<file path="src/rtl/neuron_param_sequencer.sv">
// Purpose: shifts tau/weight/threshold words LSB-first into the LIF neuron's serial parameter loader.
// Latency: set_vars_o rises 1 cycle after the handshake, done follows the last of TAU_W shift cycles.
// Backpressure: cfg_ready is high only in IDLE; requests wait (no queueing) while a load is in flight.
module neuron_param_sequencer #(
    parameter int               TAU_W   = 15,
    parameter int               WGT_W   = 11,
    parameter int               GAP     = 2,
    parameter logic [TAU_W-1:0] DEF_TAU = 15'd8,
    parameter logic [WGT_W-1:0] DEF_WGT = 11'd4,
    parameter logic [TAU_W-1:0] DEF_THR = 15'd64
) (
    input  logic             clk,
    input  logic             rst,
    input  logic             cfg_valid,
    output logic             cfg_ready,
    input  logic [TAU_W-1:0] cfg_tau,
    input  logic [WGT_W-1:0] cfg_weight,
    input  logic [TAU_W-1:0] cfg_thresh,
    input  logic             abort,
    output logic             set_vars_o,
    output logic             expd_o,
    output logic             w_o,
    output logic             t_o,
    output logic             busy,
    output logic             done,
    output logic             aborted
);

    localparam int CW = (TAU_W > 1) ? $clog2(TAU_W) : 1;
    localparam int GW = $clog2(GAP + 1);
    localparam logic [CW-1:0] LAST_BIT = CW'(TAU_W - 1);

    typedef enum logic [2:0] {
        S_DEFAULT,
        S_IDLE,
        S_SHIFT,
        S_COMMIT,
        S_GAP
    } state_t;

    state_t           state, state_nxt;
    logic [TAU_W-1:0] tau_sr, tau_nxt;
    logic [WGT_W-1:0] wgt_sr, wgt_nxt;
    logic [TAU_W-1:0] thr_sr, thr_nxt;
    logic [CW-1:0]    bit_cnt, bit_cnt_nxt;
    logic [GW-1:0]    gap_left, gap_left_nxt;
    logic             done_nxt, aborted_nxt;
    logic             shifting_nxt;

    always_comb begin
        state_nxt    = state;
        tau_nxt      = tau_sr;
        wgt_nxt      = wgt_sr;
        thr_nxt      = thr_sr;
        bit_cnt_nxt  = bit_cnt;
        gap_left_nxt = gap_left;
        done_nxt     = 1'b0;
        aborted_nxt  = 1'b0;

        case (state)
            S_DEFAULT: begin
                tau_nxt     = DEF_TAU;
                wgt_nxt     = DEF_WGT;
                thr_nxt     = DEF_THR;
                bit_cnt_nxt = '0;
                state_nxt   = S_SHIFT;
            end
            S_IDLE: begin
                if (cfg_valid) begin
                    tau_nxt     = cfg_tau;
                    wgt_nxt     = cfg_weight;
                    thr_nxt     = cfg_thresh;
                    bit_cnt_nxt = '0;
                    state_nxt   = S_SHIFT;
                end
            end
            S_SHIFT: begin
                // The aborted cycle is the first low cycle, so the full GAP is spent in S_GAP.
                if (abort) begin
                    state_nxt    = S_GAP;
                    gap_left_nxt = GW'(GAP);
                    aborted_nxt  = 1'b1;
                end else if (bit_cnt == LAST_BIT) begin
                    state_nxt = S_COMMIT;
                    done_nxt  = 1'b1;
                end else begin
                    tau_nxt     = tau_sr >> 1;
                    wgt_nxt     = wgt_sr >> 1;
                    thr_nxt     = thr_sr >> 1;
                    bit_cnt_nxt = bit_cnt + CW'(1);
                end
            end
            S_COMMIT: begin
                if (GAP <= 1) begin
                    state_nxt = S_IDLE;
                end else begin
                    state_nxt    = S_GAP;
                    gap_left_nxt = GW'(GAP - 1);
                end
            end
            S_GAP: begin
                if (gap_left <= GW'(1)) begin
                    state_nxt    = S_IDLE;
                    gap_left_nxt = '0;
                end else begin
                    gap_left_nxt = gap_left - GW'(1);
                end
            end
            default: state_nxt = S_DEFAULT;
        endcase

        shifting_nxt = (state_nxt == S_SHIFT);
    end

    always_ff @(posedge clk or negedge rst) begin
        if (!rst) begin
            state    <= S_DEFAULT;
            tau_sr   <= '0;
            wgt_sr   <= '0;
            thr_sr   <= '0;
            bit_cnt  <= '0;
            gap_left <= '0;
        end else begin
            state    <= state_nxt;
            tau_sr   <= tau_nxt;
            wgt_sr   <= wgt_nxt;
            thr_sr   <= thr_nxt;
            bit_cnt  <= bit_cnt_nxt;
            gap_left <= gap_left_nxt;
        end
    end

    // Outputs are flopped from next-state values so they line up with the state they describe;
    // the weight register shifts in zeros, which blanks w_o once its WGT_W bits are exhausted.
    always_ff @(posedge clk or negedge rst) begin
        if (!rst) begin
            set_vars_o <= 1'b0;
            expd_o     <= 1'b0;
            w_o        <= 1'b0;
            t_o        <= 1'b0;
            cfg_ready  <= 1'b0;
            busy       <= 1'b1;
            done       <= 1'b0;
            aborted    <= 1'b0;
        end else begin
            set_vars_o <= shifting_nxt;
            expd_o     <= shifting_nxt & tau_nxt[0];
            w_o        <= shifting_nxt & wgt_nxt[0];
            t_o        <= shifting_nxt & thr_nxt[0];
            cfg_ready  <= (state_nxt == S_IDLE);
            busy       <= (state_nxt != S_IDLE);
            done       <= done_nxt;
            aborted    <= aborted_nxt;
        end
    end

endmodule

</file>
<file path="config.mk">
export PLATFORM = asap7
export DESIGN_NAME = neuron_param_sequencer
export DESIGN_NICKNAME = d
export VERILOG_FILES = /design/src/rtl/neuron_param_sequencer.sv
export SDC_FILE = /design/constraint.sdc
export NUM_CORES = 1
export LEC_CHECK = 0
export BUFFER_PORTS_ARGS = -buffer_cell BUFx2_ASAP7_75t_R
export CORE_MARGIN = 1
export CORE_UTILIZATION = 45
export CORNER = BC
export DETAILED_ROUTE_END_ITERATION = 12
export PLACE_DENSITY = 0.7
export SLEW_MARGIN = 15
export SYNTH_ARGS = -nofsm -noshare
export SYNTH_HDL_FRONTEND = slang
export SYNTH_SLANG_ARGS = --single-unit
</file>
<file path="constraint.sdc">
# times in ps, capacitances in fF
create_clock -name clk -period 285 [get_ports clk]
set_clock_uncertainty 20 [all_clocks]
set_input_delay 71.25 -clock clk [delete_from_list [all_inputs] [get_ports clk]]
set_output_delay 71.25 -clock clk [all_outputs]
set_load 2 [all_outputs]
</file>
* Yosys cells after proc, flatten, opt, wreduce, memory -nomap -nowiden
Index checks and enable logic that the tools add are counted.
W data, S select, Z words.
** Operators by class
- Equality and inequality tests :: 12
- Multiply operators :: 0
- Magnitude comparators :: 1
- Shift operators :: 0
- Div/mod/pow operators :: 0
- Reduce and logical (&&, ||, !) cells :: 5
- $add $sub $neg :: 2
- Multiplexer cells :: 29
- Bitwise gates (word level) :: 3
** Operators by type and width (count)
- $mux W15 :: 6
- $pmux W15 S3 :: 2
- $mux W11 :: 3
- $pmux W11 S3 :: 1
- $pmux W3 S5 :: 1
- $mux W3 :: 4
- $mux W4 :: 3
- $pmux W4 S3 :: 1
- $eq A3 B2 Y1 const B :: 3
- $ne A2 B2 Y1 const B :: 4
- $eq A3 B1 Y1 const B :: 2
- $pmux W2 S3 :: 1
- $reduce_bool A3 Y1 :: 2
- $mux W1 :: 5
- $add A4 B1 Y4 const B :: 1
- $eq A4 B4 Y1 const B :: 1
- $mux W2 :: 2
- $reduce_and A4 Y1 :: 1
- $and A1 B1 Y1 :: 3
- $eq A3 B3 Y1 const B :: 1
- $logic_not A3 Y1 :: 1
- $ne A3 B1 Y1 const B :: 1
- $le A2 B1 Y1 const B :: 1
- $reduce_and A2 Y1 :: 1
- $sub A2 B1 Y2 const B :: 1
** Storage, ports and cells
- Memories kept :: 0
- Bits in latches :: 0
- Output and inout bits :: 8
- Bits in registers :: 58
- RAM bits :: 0
- Bits in read-only memories :: 0

* Logic depth before layout (Yosys ltp)
- Depth after elaboration :: 6
- Gate-level depth with buffers :: 7
- Mapped depth without buffers :: 6

* Worst setup path after synthesis
Ideal clock, no wire load.
- Kind :: input -> register
- From :: input port abort
- To :: register thr_sr[3]
- Arrival :: 189.7 ps
- Library setup time :: 14.8 ps
- Slack :: 60.4 ps
- Buffers on the path :: 2
- Stages :: 6
- Cells stage by stage :: INVx1 -> AND4x1 -> BUFx3 -> AND2x2 -> BUFx2 -> AO221x2
** Between the ends
- Cells in the longest elaborated chain, start to end :: 2
** Ends and longest elaborated chain
- start: declaration :: line 19 : input logic abort,
- $ne A2 B2 Y1 (no source line)
- $reduce_and A4 Y1 (no source line)
- end signal: assignment :: line 127 : thr_sr <= thr_nxt;
- end: declaration :: line 44 : logic [TAU_W-1:0] thr_sr, thr_nxt;
No other way between the ends.
A chain may end at the register's enable or synchronous reset.

* Final worst setup path
- From :: register bit_cnt[0]
- To :: register tau_sr[7]
** Between the ends
- Cells in the longest elaborated chain, start to end :: 3
** Ends and longest elaborated chain
- start: declaration :: line 45 : logic [CW-1:0] bit_cnt, bit_cnt_nxt;
- start signal: assignment :: line 128 : bit_cnt <= bit_cnt_nxt;
- $eq A4 B4 Y1 :: line 83 : end else if (bit_cnt == LAST_BIT) begin
- $ne A2 B2 Y1 (no source line)
- $reduce_and A4 Y1 (no source line)
- end signal: assignment :: line 125 : tau_sr <= tau_nxt;
- end: declaration :: line 42 : logic [TAU_W-1:0] tau_sr, tau_nxt;
No other way between the ends.

==> reports/metrics.yaml <==
run_status:
  status: "complete, no violations"
floorplan:
  io_pins: 53
  rows: 34
  start_util: 0.458
  die_w_um: 11.3
  die_y_um: 11.3
  die_area_um2: 128
  core-area_um2: 85.3
timing:
  post-route-period-util: 0.855
  tns_ps: 0
  setup_violations: 0
  relSlewSlack: 0.646
  final_hold_viol_count: 0
  fin_hold_ws_ps: 15.6
  min_period_ps: 244
  fmax_mhz: 4100
  setup_ws_ps: 41.2
  tightestPinTransition_ps: 113
  slew_viol_final: 0
  rsz0062_at_grt: "no"
setup_path:
  path_class: "register to register"
  cp.required_ps: 295
  crit_fanout: 35
  cp-end-kind: "register"
  cp.arrival_ps: 254
  start_kind: "register"
power:
  leakagePower_uw: 0.0210
  max-vdd-ir-drop_v: 0.00573
  power_per_cell_area_nw_per_um2: 18600
synthesis:
  ys_async_sr_fraction: 1.00
  synth_seq_cells: 55
  synth_area_um2: 39.1
  synth_top_area_cell: "DFFASRHQNx1"
  synth_area_leaders: "DFFASRHQNx1, AO221x2, AND2x2"
  syn_area_per_cell_um2: 0.155
  ys_seq_area_frac: 0.533
  yosysMostFrequentCell: "INVx1"
  synth_top_area_share: 0.533
  syn_inst: 252
  yosys_most_used_dff: "DFFASRHQNx1"
  yosysUniqueCellTypes: 30
  synth_top_cells_by_count: "INVx1, DFFASRHQNx1, AND2x2"
  ys_warn_count: 1
clock_tree:
  cts_tree: "built"
  clk_latency_ps: 43
  cts_max_level: 2
  cts_sinks: 55
  cts.clk_slew.worst_paths_ps: 37
  cts_buffers: 5
  hold_buffers: 0
  cts_resized: 0
  clock_path_buffers: 2
  cts-root-buf: "BUFx2"
  cts_setup_buffers: 0
global_route:
  grt_pass1_wl_mm: 1.17
  track_usage: 0.0713
  grt-ovfl-total: 0
  grt_max_degree: 43
  grt_pass1_vias: 2607
layout:
  seq_area_um2: 20.8
  final_cells: 424
  nets: 400
  drive_gt1_frac: 0.413
  multiInputGateArea_um2: 13.9
  syn_to_final_growth_pct: 20.4
  finish.utilization: 0.552
  antenna_cells: 0
  n_fill_cell: 479
placed_design:
  portBuffers: 52
  dp_cells: 416
  gp_congestion: 0.516
  place_ws_ps: 35.6
  dp_hpwl_um: 515
routing:
  ant_nets: 0
  drt_iter0_drc: 102
  drc: 0
  num_vias: 2718
  vias_per_cell: 6.41
  wirelength_um: 721
  routedWlPerCell_um: 1.70
  first_pass_iters: 4
flow_run:
  drv_cap: 0
min_path:
  hold_path_class: "input port to async pin"
[state kept, by name (all words and copies together), names as in the netlist]
| signal | cells |
|---|---|
| t_o | 1 |
| w_o | 1 |
| expd_o | 1 |
| aborted | 1 |
| wgt_sr | 10 |
| thr_sr | 14 |
| tau_sr | 14 |
| cfg_ready | 1 |
| state | 3 |
| bit_cnt | 4 |
| done | 1 |
| set_vars_o | 1 |
| busy | 1 |
| gap_left | 2 |
[metal layers]
metal	wire length [um]	GRT usage	up-vias	part of all wire
M7	0	0	-	0
M6	0	0	0	0
M5	27	0.0183	0	0.037
M4	77	0.0206	41	0.11
M3	357	0.149	195	0.50
M2	258	0.160	1484	0.36
M1	-	-	998	-
[stage by stage]
stage | area (um^2) | power, uW
5_1_grt | 47.1 | 907
4_1_cts | 47.1 | 879
6_report | 47.1 | 875
3_3_place_gp | 46.2 | 722
3_5_place_dp | 46.2 | 724
2_1_floorplan | 41.5 | 694
[cell type report]
type	instances	share of cell area
sequential	55	0.443
multi-input combinational	120	0.296
timing repair buffer	58	0.0929
inverter	60	0.0573
tie	55	0.0511
tap	68	0.0421
clock buffer	7	0.0164
clock inverter	1	0.00155
[path summary, 6_finish.rpt]
| check | start | end | slack, ps | cells after the start |
|---|---|---|---|---|
| worst max-delay path | bit_cnt[0]$_DFFE_PN0P_ | tau_sr[7]$_DFFE_PN0P_ | 41 | 6 |
| worst min-delay path | rst | tau_sr[5]$_DFFE_PN0P_ | 16 | 1 |
| worst max register to register | bit_cnt[0]$_DFFE_PN0P_ | tau_sr[7]$_DFFE_PN0P_ | 41 | 6 |
| worst min register to register | thr_sr[6]$_DFFE_PN0P_ | thr_sr[6]$_DFFE_PN0P_ | 18 | 1 |
| max in group asynchronous | rst | thr_sr[8]$_DFFE_PN0P_ | 155 | 2 |
| min in group clk | cfg_tau[0] | expd_o$_DFF_PN0_ | 16 | 2 |
[critical path, cell delays in order (launching register included)]
cell	delay, ps
DFFASRHQNx1	56
INVx2	11
OR4x1	47
AOI21x1	24
BUFx6f	25
AND2x2	22
AO221x2	15
[layout by cell type, fill, tap and decap left out, types with 2 or more instances in the layout]
cell type	n
AO32x1	4
AND3x1	5
NOR2x1	2
INVx3	3
AND2x4	2
AND2x2	37
BUFx2	57
DFFASRHQNx1	55
AO21x1	10
BUFx3	5
AO22x1	3
AOI21x1	2
AO221x2	32
TIEHIx1	55
OR3x1	4
AND4x1	2
OA21x2	3
AOI22x1	6
INVx1	57
[power breakdown]
group | internal [uW] | leakage, uW | switching, uW | total [uW]
clock | 66.1 | 0.000647 | 92.4 | 158
sequential | 303 | 0.00574 | 49.2 | 352
combinational | 174 | 0.0146 | 191 | 364
[kinds of logic after synthesis]
| kind of cell | share of synthesized area |
|---|---|
| buf+inv | 0.110 |
| compound gates | 0.226 |
| simple gates | 0.130 |
| flops | 0.533 |
| other cells | 0.00112 |
Power figures use the tool's default switching activity.
